===== config.mk =====
export PLATFORM = ihp-sg13g2
export DESIGN_NAME = mmcm_lock_sequencer
export DESIGN_NICKNAME = d
export VERILOG_FILES = /design/src/rtl/mmcm_lock_sequencer.sv
export SDC_FILE = /design/constraint.sdc
export NUM_CORES = 1
export LEC_CHECK = 0
export ABC_AREA = 0
export BUFFER_PORTS_ARGS = -buffer_cell sg13g2_buf_2
export CORE_MARGIN = 35
export CORE_UTILIZATION = 49
export CTS_BUF_LIST = sg13g2_buf_8
export DETAILED_ROUTE_END_ITERATION = 10
export PLACE_DENSITY_LB_ADDON = 0.3
export SETUP_SLACK_MARGIN = 0.4
export SLEW_MARGIN = 15
export SYNTH_ARGS = -nofsm -noshare
export SYNTH_HDL_FRONTEND = slang
export SYNTH_SLANG_ARGS = --single-unit

===== constraint.sdc =====
create_clock -name i_clk -period 3.25 [get_ports i_clk]
set_clock_uncertainty 0.15 [all_clocks]
set_input_delay 0.4875 -clock i_clk [delete_from_list [all_inputs] [get_ports i_clk]]
set_output_delay 0.4875 -clock i_clk [all_outputs]
set_load 0.02 [all_outputs]

===== src/rtl/mmcm_lock_sequencer.sv =====
// MMCM lock sequencer: issues the MMCM reset pulse, waits for lock with a
// bounded number of retries, qualifies lock stability and re-sequences on
// lock loss. Runs entirely in the free-running board clock domain.
module mmcm_lock_sequencer #(
   parameter int RST_PULSE_CYCLES    = 16,
   parameter int LOCK_TIMEOUT_CYCLES = 20000,
   parameter int LOCK_STABLE_CYCLES  = 1024,
   parameter int MAX_RETRIES         = 3,
   localparam int RETRY_W = (MAX_RETRIES > 0) ? $clog2(MAX_RETRIES + 1) : 1
) (
   input  logic               i_clk,
   input  logic               i_reset_n,
   input  logic               i_mmcm_locked,
   input  logic               i_restart,
   output logic               o_mmcm_reset,
   output logic               o_clk_ready,
   output logic               o_fail,
   output logic               o_lock_lost,
   output logic [RETRY_W-1:0] o_retry_cnt,
   output logic [2:0]         o_state
);

   localparam int MAX_AB = (RST_PULSE_CYCLES > LOCK_TIMEOUT_CYCLES) ?
                           RST_PULSE_CYCLES : LOCK_TIMEOUT_CYCLES;
   localparam int MAX_CD = (LOCK_STABLE_CYCLES > MAX_RETRIES) ?
                           LOCK_STABLE_CYCLES : MAX_RETRIES;
   localparam int MAX_P  = (MAX_AB > MAX_CD) ? MAX_AB : MAX_CD;
   localparam int CNT_W  = (MAX_P > 1) ? $clog2(MAX_P + 1) : 1;

   localparam logic [CNT_W-1:0]   RST_LAST  = CNT_W'(RST_PULSE_CYCLES - 1);
   localparam logic [CNT_W-1:0]   TO_LAST   = CNT_W'(LOCK_TIMEOUT_CYCLES - 1);
   localparam logic [CNT_W-1:0]   STB_LAST  = CNT_W'(LOCK_STABLE_CYCLES - 1);
   localparam logic [RETRY_W-1:0] RETRY_MAX = RETRY_W'(MAX_RETRIES);

   typedef enum logic [2:0] {
      ST_RST_PULSE = 3'd0,
      ST_WAIT_LOCK = 3'd1,
      ST_STABLE    = 3'd2,
      ST_RUN       = 3'd3,
      ST_FAIL      = 3'd4
   } state_t;

   state_t             state;
   state_t             state_next;
   logic [CNT_W-1:0]   cnt;
   logic [RETRY_W-1:0] retry;
   logic               lock_lost;
   logic               sync_1;
   logic               locked_s;
   logic               retry_inc;
   logic               retry_clr;
   logic               lock_drop;
   logic               cnt_clr;

   // Two-flop synchronizer for the asynchronous MMCM locked status
   always_ff @(posedge i_clk or negedge i_reset_n) begin
      if (!i_reset_n) begin
         sync_1   <= 1'b0;
         locked_s <= 1'b0;
      end else begin
         sync_1   <= i_mmcm_locked;
         locked_s <= sync_1;
      end
   end

   // State register
   always_ff @(posedge i_clk or negedge i_reset_n) begin
      if (!i_reset_n) begin
         state <= ST_RST_PULSE;
      end else begin
         state <= state_next;
      end
   end

   // Next-state logic; restart overrides every other transition
   always_comb begin
      state_next = state;
      retry_inc  = 1'b0;
      retry_clr  = 1'b0;
      lock_drop  = 1'b0;
      if (i_restart) begin
         state_next = ST_RST_PULSE;
      end else begin
         case (state)
            ST_RST_PULSE: begin
               if (cnt == RST_LAST) state_next = ST_WAIT_LOCK;
            end
            ST_WAIT_LOCK: begin
               // a lock seen on the timeout cycle still counts as success
               if (locked_s) begin
                  state_next = ST_STABLE;
               end else if (cnt == TO_LAST) begin
                  if (retry == RETRY_MAX) begin
                     state_next = ST_FAIL;
                  end else begin
                     retry_inc  = 1'b1;
                     state_next = ST_RST_PULSE;
                  end
               end
            end
            ST_STABLE: begin
               if (!locked_s) begin
                  state_next = ST_WAIT_LOCK;
               end else if (cnt == STB_LAST) begin
                  retry_clr  = 1'b1;
                  state_next = ST_RUN;
               end
            end
            ST_RUN: begin
               if (!locked_s) begin
                  lock_drop  = 1'b1;
                  state_next = ST_RST_PULSE;
               end
            end
            ST_FAIL: begin
               state_next = ST_FAIL;
            end
            default: begin
               state_next = ST_RST_PULSE;
            end
         endcase
      end
   end

   assign cnt_clr = i_restart || (state_next != state);

   // Shared phase counter: clears on any transition or restart
   always_ff @(posedge i_clk or negedge i_reset_n) begin
      if (!i_reset_n) begin
         cnt <= '0;
      end else if (cnt_clr) begin
         cnt <= '0;
      end else begin
         cnt <= cnt + 1'b1;
      end
   end

   // Retry counter and sticky lock-lost flag
   always_ff @(posedge i_clk or negedge i_reset_n) begin
      if (!i_reset_n) begin
         retry     <= '0;
         lock_lost <= 1'b0;
      end else if (i_restart) begin
         retry     <= '0;
         lock_lost <= 1'b0;
      end else begin
         if (retry_inc) begin
            retry <= retry + 1'b1;
         end else if (retry_clr) begin
            retry <= '0;
         end
         if (lock_drop) lock_lost <= 1'b1;
      end
   end

   // Moore output decode from the registered state
   always_comb begin
      o_mmcm_reset = 1'b0;
      o_clk_ready  = 1'b0;
      o_fail       = 1'b0;
      case (state)
         ST_RST_PULSE: o_mmcm_reset = 1'b1;
         ST_FAIL: begin
            o_mmcm_reset = 1'b1;
            o_fail       = 1'b1;
         end
         ST_RUN:       o_clk_ready  = 1'b1;
         default: begin
            o_mmcm_reset = 1'b0;
         end
      endcase
      o_state     = state;
      o_retry_cnt = retry;
      o_lock_lost = lock_lost;
   end

endmodule


==> flow_summary.yaml, run 1 <==
placement:
  place_ws_ns: 1.467
  gp_congestion: 0.4901
  io_buffers: 12
  hpwl_um: 2904
global_route:
  grtUsageTotal: 0.02654
  grt_antenna_before_repair: 0
  grt_max_degree: 9
  grt_pass1_vias: 934
  grt_pass1_wl_um: 5882
  grt.overflow.total: 0
floorplan:
  pin_count: 13
  dieWidth_um: 137.9
  rows: 17
  die_h_um: 137.9
  initial_core_util: 0.5194
  core_um2: 4349
  taps: 0
  dieArea_um2: 19020
timing:
  maxSlewViolCount: 0
  rsz0062_at_grt: "false"
  max_freq_ghz: 0.5615
  period_share: 0.5479
  timing.final.ws_setup_ns: 1.469
  tns_ns: 0
  hold_violations: 0
  finalSetupViolations: 0
  period_minus_slack_ns: 1.781
  max-slew-margin-rel: 0.8240
  drv_fanout: 0
  whs_ns: 0.04193
  worst_slew_pin_slew_ns: 0.4414
detailed_routing:
  drc: 0
  wl_per_cell_um: 24.97
  viasPerCell: 6.412
  wl_um: 3696
  dr.pass1.iters: 4
  dr.first_iter.drc_count: 20
  vias: 949
  antenna_left: 0
flow_run:
  maxCapViolations: 0
cells_and_area:
  diodes: 0
  syn_to_final_growth_pct: 9.799
  nets: 153
  nFillCells: 230
  drive_gt1_frac: 0.2162
synthesis:
  ys_seq_elements: 23
  avgSynthCellArea_um2: 17.79
  synth.yosys.seq_area_share: 0.4988
  synth_cell_types: 23
  synth_cells: 127
  synthesis.area_um2: 2259
  yosysWarnings: 1
  synth_fp_nets: 131
outcome:
  status: "complete, no violations"
worst_setup_path:
  cp.arrival_ns: 1.64
  startpoint_type: "flip-flop"
  cp-end-kind: "flip-flop"
  rr_worst_depth: 6
  path_class: "reg -> reg"
  cp.required_ns: 3.11
  cp_max_fo: 8
clock_network:
  clock_path_buffers: 2
  cts.sinks: 23
  cts_tree: "done"
  cts_hold_buffers: 0
  post_cts_resized: 0
  cts_setup_buffers: 0
  cts_made_buffers: 5
  clock_latency_ns: 0.14
  cts.clk_slew.worst_paths_ns: 0.03
  cts-htree-levels: 2
  ctsRootBufferMaster: "buf_8"
worst_hold_path:
  whs_path_depth: 0
  min_path_type: "reg -> reg"
pwr:
  leakage_nw: 129.6
  power_density_nw_per_um2: 235.0
  irDropWorstVdd_mv: 1.227
state kept, by name, summed over array words and instances, names as in the netlist:
signal,count
o_state,3
o_retry_cnt,2
locked_s,1
cnt,15
o_lock_lost,1
sync_1,1
path summary, 6_finish.rpt:
check / from / end / slack (ns)
worst max-delay path: cnt[9] / cnt[5] / 1.47
worst min-delay path: sync_1 / locked_s / 0.04
worst max register to register: cnt[9] / cnt[5] / 1.47
worst min register to register: sync_1 / locked_s / 0.04
max in group asynchronous: i_reset_n / cnt[0] / 2.08
min in group asynchronous: i_reset_n / cnt[12] / 0.38
metal layers:
layer / global-route usage / vias to the layer above / routed length (um)
Metal5: 0 / - / 0
Metal4: 0 / 0 / 31
Metal3: 0.04357 / 8 / 1674
Metal2: 0.06474 / 429 / 1990
Metal1: - / 512 / -
cell usage in the layout (no fill, tap or decap):
master    netlist  final
dfrbpq_1       23     23
buf_2           0     12
nand3_1         4      4
xnor2_1         7      7
nand3b_1        2      2
a21oi_1        10     10
nor3_1          6      6
or4_1           1      1
o21ai_1         2      2
xor2_1          6      6
inv_1           9     10
a21oi_2        13     13
and4_1          2      2
nand2b_1        3      3
nor4_1          4      4
nand2_1         7      7
nand4_1         7      7
and2_1          2      2
buf_8           2      5
nor2_1         10     10
a21o_1          1      1
and3_1          3      3
buf_1           1      6
nor4_2          2      2
critical path, stage by stage, from the launching register on:
cell      delay [ns]
dfrbpq_1        0.23
and3_1          0.17
and4_1          0.22
a21oi_2         0.08
o21ai_1         0.37
buf_1           0.32
a21oi_2         0.11
area by class of cell:
class                   count  area [um2]  area share
flip-flops and latches     23        1127      0.4543
multi-input cells          92        1029      0.4148
repair buffers             18       152.4     0.06145
clock buffers               5       117.9     0.04755
inverters                   9       48.99     0.01975
clock inverters             1       5.443    0.002195
where the power goes:
group          switching, W  internal (W)   total, W
sequential       0.00000268      0.000387   0.000390
combinational    0.00000831    0.00000389  0.0000122
clock             0.0000666      0.000114   0.000181
total             0.0000776      0.000505   0.000583
logic make-up (layout without fill, tap and decap cells):
logic type             count (synthesis)  after routing  synth area share
AO/OA/AOI/OAI                         26             26            0.1373
XOR/XNOR                              13             13           0.08353
AND/OR/NAND/NOR                       53             53            0.2345
buffers and inverters                 12             33           0.04578
flip-flops                            23             23            0.4988
cells in the mapped netlist:
| master | number | share of area |
|---|---|---|
| xor2_1 | 6 | 0.039 |
| and3_1 | 3 | 0.017 |
| a21oi_1 | 10 | 0.040 |
| nor4_2 | 2 | 0.019 |
| a21o_1 | 1 | 0.0056 |
| xnor2_1 | 7 | 0.045 |
| inv_1 | 9 | 0.022 |
| and2_1 | 2 | 0.0080 |
| and4_1 | 2 | 0.013 |
| buf_1 | 1 | 0.0032 |
| or4_1 | 1 | 0.0064 |
| nor3_1 | 6 | 0.024 |
| o21ai_1 | 2 | 0.0080 |
| nand2b_1 | 3 | 0.012 |
| nor2_1 | 10 | 0.032 |
| nand3_1 | 4 | 0.016 |
| a21oi_2 | 13 | 0.084 |
| nand4_1 | 7 | 0.034 |
| nand3b_1 | 2 | 0.011 |
| nor4_1 | 4 | 0.019 |
| dfrbpq_1 | 23 | 0.50 |
| buf_8 | 2 | 0.021 |
| nand2_1 | 7 | 0.022 |
stage by stage:
stage	utilization	total power, W	area (um2)	std cells
finish	0.5703	0.0005830	2480	148
CTS	0.5703	0.0005884	2480	148
global route	0.5703	0.0005981	2480	148
detailed placement	0.5419	0.0004057	2357	142
floorplan	-	0.0003996	2259	127
global placement	0.5419	0.0004052	2357	142
No activity file was read; power rests on OpenSTA's default activity.
==> inputs of run 2 (changes only) <==
ABC_AREA = 1   (was 0)
clock period = 1.8 ns   (was 3.25 ns; I/O delays follow)
==> run 2 against run 1 <==
Effect of this change:
- setup slack got worse by 1.3 ns
- cell count rose by 34%
- synthesized cell count increased by 7.1%
- wire length grew 19%
- global-route usage up 0.42 points
- sequential power increased by 81%
- first-iteration DRC count rose by 120%
- critical path type unchanged
- largest power group unchanged
==> flow_summary.yaml, run 2 <==
outcome:
  status: "complete, no violations"
cells_and_area:
  diodes: 0
  seq_area_um2: 1134
  drive_gt1_frac: 0.2864
  syn_to_final_growth_pct: 30.42
  final_common_cell: "buf_1"
  layout_common_cells: "37 x buf_1, 21 x inv_1, 19 x dfrbpq_1"
  top_register: "cnt"
  nFillCells: 171
  final_area_um2: 2847
  fin_cells: 199
  multi_input_area_um2: 981.6
  largest_register_ffs: 15
  nets: 202
  final_util: 0.7106
floorplan:
  dieWidth_um: 136.7
  dieArea_um2: 18700
  pin_count: 13
  taps: 0
  initial_core_util: 0.5448
  die_h_um: 136.7
  core_um2: 4006
  rows: 16
detailed_routing:
  wl_um: 4402
  antenna_left: 0
  wl_per_cell_um: 22.12
  drc: 0
  dr.pass1.iters: 4
  vias: 1123
  dr.first_iter.drc_count: 44
  viasPerCell: 5.643
flow_run:
  maxCapViolations: 0
global_route:
  use_metal3: 0.04892
  use_metal2: 0.07679
  grt_antenna_before_repair: 0
  grt_pass1_wl_um: 6336
  grt_max_degree: 9
  grtUsageTotal: 0.03070
  grt.busiest_layer: "Metal2"
  grtUsagemetal4: 0
  grt_pass1_vias: 1091
  grt.overflow.total: 0
synthesis:
  synth.area.mux_share: 0
  synth_comb_area_leader: "simple AND/OR/NAND/NOR gates"
  synth.yosys.seq_area_share: 0.5162
  ys_seq_elements: 23
  synth-xor-area-share: 0.05985
  avgSynthCellArea_um2: 16.05
  synth_ff_type: "dfrbpq_1"
  yosysTopAreaCell: "dfrbpq_1"
  synth_fp_nets: 140
  yosysWarnings: 1
  synth.most_common_cell: "dfrbpq_1"
  synth_cell_types: 21
  synth_cells: 136
  synth_compound_area_frac: 0.03822
  synthesis.area_um2: 2183
  synth_top_area_frac: 0.5162
  yosys.area_share.simple: 0.3250
  yosys-top-cells-area: "dfrbpq_1 52%, nor2b_2 5.8%, inv_1 5.0%, nand2_1 5.0%, xnor2_1 4.0%"
  synth_top_cells_by_count: "23 x dfrbpq_1, 20 x inv_1, 15 x nand2_1, 10 x nor2b_2"
timing:
  timing.final.ws_setup_ns: 0.1613
  hold_violations: 0
  maxSlewViolCount: 0
  tns_ns: 0
  period_minus_slack_ns: 1.639
  period_share: 0.9104
  finalSetupViolations: 0
  max-slew-margin-rel: 0.9074
  worst_slew_pin_slew_ns: 0.2323
  drv_fanout: 0
  rsz0062_at_grt: "true"
  max_freq_ghz: 0.6102
placement:
  place_ws_ns: 0.09639
  placedInstanceArea_um2: 2324
  io_buffers: 12
  gp_congestion: 0.4757
  placedCellCount: 153
  hpwl_um: 2683
pwr:
  leakage_nw: 94.17
  irDropWorstVdd_mv: 3.919
  power_density_nw_per_um2: 380.0
clock_network:
  cts_made_buffers: 5
  clock_latency_ns: 0.14
  clock_path_buffers: 2
  cts_tree: "done"
  cts.clk_slew.worst_paths_ns: 0.03
  ctsRootBufferMaster: "buf_8"
  cts.sinks: 23
  cts_hold_buffers: 0
  cts-htree-levels: 2
worst_setup_path:
  rr_endpoint: "cnt[3]"
  path_class: "reg -> reg"
  rr_worst_depth: 16
  r2r-start: "cnt[1]"
  cp-end-kind: "flip-flop"
  rrSetupSlack_ns: 0.16
  cp_max_fo: 2
  cp.arrival_ns: 1.51
  cp.required_ns: 1.67
  startpoint_type: "flip-flop"
worst_hold_path:
  min_path_type: "reg -> reg"
  hold_end: "locked_s"
  min_from: "sync_1"
  whs_path_depth: 0
==> run 2: metal layers <==
metal / routed length (um) / vias to the layer above
Metal5: 0 / -
Metal4: 169 / 0
Metal3: 1698 / 42
Metal2: 2534 / 504
Metal1: - / 577
==> run 2: what timing repair did <==
action,CTS,global route
resized for setup,9,12
pin swaps,10,9
setup buffers,30,8
setup endpoints to repair,15,18
==> run 2: logic make-up after synthesis <==
group,Yosys count
buffers and inverters,21
AOI/OAI and AO/OA,9
and+or+nand+nor,74
DFF,23
xor gates and xnor gates,9
==> run 2: how the worst max path moves through the flow <==
stage               startpoint  endpoint  slack [ns]  depth (start not counted)
floorplan               cnt[1]    cnt[9]        0.31                         12
global placement        cnt[1]   cnt[14]        0.14                         13
detailed placement      cnt[1]   cnt[11]         0.1                         13
CTS                     cnt[0]    cnt[8]        0.26                         12
global route            cnt[1]    cnt[3]        0.10                         16
finish                  cnt[1]    cnt[3]        0.16                         16
==> run 2: layout make-up <==
type / instances / area share
sequential: 23 / 0.3983
multi-input combinational: 92 / 0.3448
timing repair buffer: 56 / 0.1702
clock buffer: 5 / 0.04143
inverter: 20 / 0.03952
clock inverter: 3 / 0.005736
==> run 2: power by group <==
part	total, W	switching [W]	internal (W)
clock	0.000334	0.000124	0.000210
sequential	0.000705	0.00000376	0.000701
combinational	0.0000432	0.0000230	0.0000202
total	0.00108	0.000151	0.000931
==> run 2: worst max-delay path, stage by stage (launching register included) <==
cell      delay (ns)
dfrbpq_2        0.19
nand2_2         0.06
buf_1           0.08
buf_2           0.08
buf_1           0.07
buf_1           0.07
buf_1           0.08
buf_1           0.07
buf_1           0.06
buf_1           0.06
buf_1           0.06
buf_1           0.06
buf_1           0.06
buf_2           0.07
o21ai_1         0.10
and2_1          0.10
nor2b_1         0.08
==> run 2: per-stage QoR <==
stage / hold slack, ns / total power (W)
final: 0.04427 / 0.001082
after global routing: 0.04979 / 0.001110
after CTS: 0.04602 / 0.001079
after detailed placement: 0.03826 / 0.0007377
after global placement: 0.03849 / 0.0007368
after floorplan: 0.03358 / 0.0007259
==> inputs of run 3 (changes only) <==
CORE_ASPECT_RATIO = 0.9   (was not set)
==> run 3 against run 2 <==
Effect of this change:
- die area about the same
- sequential power about the same
- critical path type unchanged
- maximum frequency down 4.8%
- combinational power up 14%
- cell count rose by 2.0%
- wire length increased by 3.8%
- utilization decreased by 3.5 points
- cell area increased by 0.64%
- critical path depth stayed put
==> flow_summary.yaml, run 3 (synthesis results as in run 2) <==
timing:
  maxSlewViolCount: 0
  drv_fanout: 0
  worst_slew_pin_slew_ns: 0.2392
  hold_violations: 0
  rsz0062_at_grt: "true"
  timing.final.ws_setup_ns: 0.07936
  finalSetupViolations: 0
  max_freq_ghz: 0.5812
  max-slew-margin-rel: 0.9046
  period_share: 0.9559
  period_minus_slack_ns: 1.721
global_route:
  grtUsageTotal: 0.03142
  grt.busiest_layer: "Metal2"
  use_metal2: 0.08978
  use_metal3: 0.04122
  grt_pass1_vias: 1070
  grt_pass1_wl_um: 6559
  grtUsagemetal4: 0
  grt_max_degree: 9
  grt_antenna_before_repair: 0
  grt.overflow.total: 0
clock_network:
  cts.clk_slew.worst_paths_ns: 0.03
  cts.sinks: 23
  cts_made_buffers: 5
  ctsRootBufferMaster: "buf_8"
  cts-htree-levels: 2
  clock_path_buffers: 2
  cts_tree: "done"
  clock_latency_ns: 0.14
worst_setup_path:
  cp-end-kind: "flip-flop"
  crit_start: "cnt[1]"
  crit_chain: "nand2_2 -> buf_1 -> buf_1 -> buf_2 -> buf_2 -> buf_1 -> buf_1 -> buf_2 -> buf_2 -> buf_2 -> buf_2 -> buf_2 -> buf_2 -> o21ai_1 -> and2_1 -> nor2b_1"
  cp_slowest_cell: "dfrbpq_2"
  r2r-start: "cnt[1]"
  worst_path_most_repeated_cell: "buf_2"
  startpoint_type: "flip-flop"
  cp.required_ns: 1.67
  rr_worst_depth: 16
  crit_end: "cnt[3]"
  path_class: "reg -> reg"
  critical-path-max-stage-delay_ns: 0.19
  rr_endpoint: "cnt[3]"
  rrSetupSlack_ns: 0.08
  cp.arrival_ns: 1.60
  cp_max_fo: 2
cells_and_area:
  largest_register_ffs: 15
  nets: 206
  layout_common_cells: "35 x buf_1, 23 x buf_2, 22 x inv_1"
  drive_gt1_frac: 0.3054
  fin_cells: 203
  diodes: 0
  final_area_um2: 2865
  final_common_cell: "buf_1"
  top_register: "cnt"
  syn_to_final_growth_pct: 31.26
placement:
  place_ws_ns: 0.1016
  io_buffers: 12
  placedCellCount: 153
  gp_congestion: 0.4687
  placedInstanceArea_um2: 2324
  hpwl_um: 2635
detailed_routing:
  drc: 0
  wl_um: 4571
  dr.first_iter.drc_count: 52
  viasPerCell: 5.527
  antenna_left: 0
  wl_per_cell_um: 22.52
  vias: 1122
  dr.pass1.iters: 4
worst_hold_path:
  min_path_type: "reg -> reg"
  min_from: "sync_1"
floorplan:
  dieArea_um2: 18710
  taps: 0
  rows: 16
  core_um2: 4238
  die_h_um: 133.3
  initial_core_util: 0.5150
  pin_count: 13
  dieWidth_um: 140.4
pwr:
  leakage_nw: 102.1
  power_density_nw_per_um2: 382.8
  irDropWorstVdd_mv: 2.880
flow_run:
  maxCapViolations: 0
outcome:
  status: "complete, no violations"
-- run 3: metrics by stage --
stage	utilization	TNS (ns)	total power [W]	hold WS [ns]
3_3_place_gp	0.5484	0	0.0007375	0.03582
3_5_place_dp	0.5484	0	0.0007378	0.03841
6_report	0.6759	0	0.001097	0.04398
4_1_cts	0.6490	0	0.001088	0.04645
5_1_grt	0.6759	-0.001137	0.001120	0.04999
2_1_floorplan	-	0	0.0007259	0.03358
-- run 3: layout make-up --
class | instances | area, um2
inverters | 20 | 110.7
clock buffers | 5 | 117.9
fillers | 216 | 1374
clock inverters | 3 | 16.33
multi-input cells | 92 | 978.0
flip-flops and latches | 23 | 1132
repair buffers | 60 | 509.8
-- run 3: how the worst min path moves through the flow --
stage	end	slack, ns	cells past startpoint
floorplan	locked_s	0.03	0
global placement	locked_s	0.04	0
detailed placement	locked_s	0.04	0
CTS	locked_s	0.05	0
global route	locked_s	0.05	0
finish	locked_s	0.04	0
-- run 3: repair_timing --
action / CTS / global route
setup endpoints to repair: 15 / 18
pin swaps: 7 / 15
hold buffers: 0 / 0
gates cloned: 0 / 0
setup buffers: 35 / 7
gates resized for setup: 6 / 18
-- run 3: critical path, delay by kind of cell, from the launching register on --
family	cells	cell delay, ns
buffers and inverters	12	0.91
and+or+nand+nor	3	0.25
DFF	1	0.19
AOI/OAI and AO/OA	1	0.10
-- run 3: routing by layer --
layer | wire [um] | vias up
Metal4 | 186 | 0
Metal1 | - | 590
Metal3 | 1488 | 34
Metal5 | 0 | -
Metal2 | 2896 | 498
-- run 3: power breakdown --
group	internal (W)	switching (W)	total, W
combinational	0.0000233	0.0000260	0.0000494
clock	0.000210	0.000134	0.000344
sequential	0.000701	0.00000315	0.000704
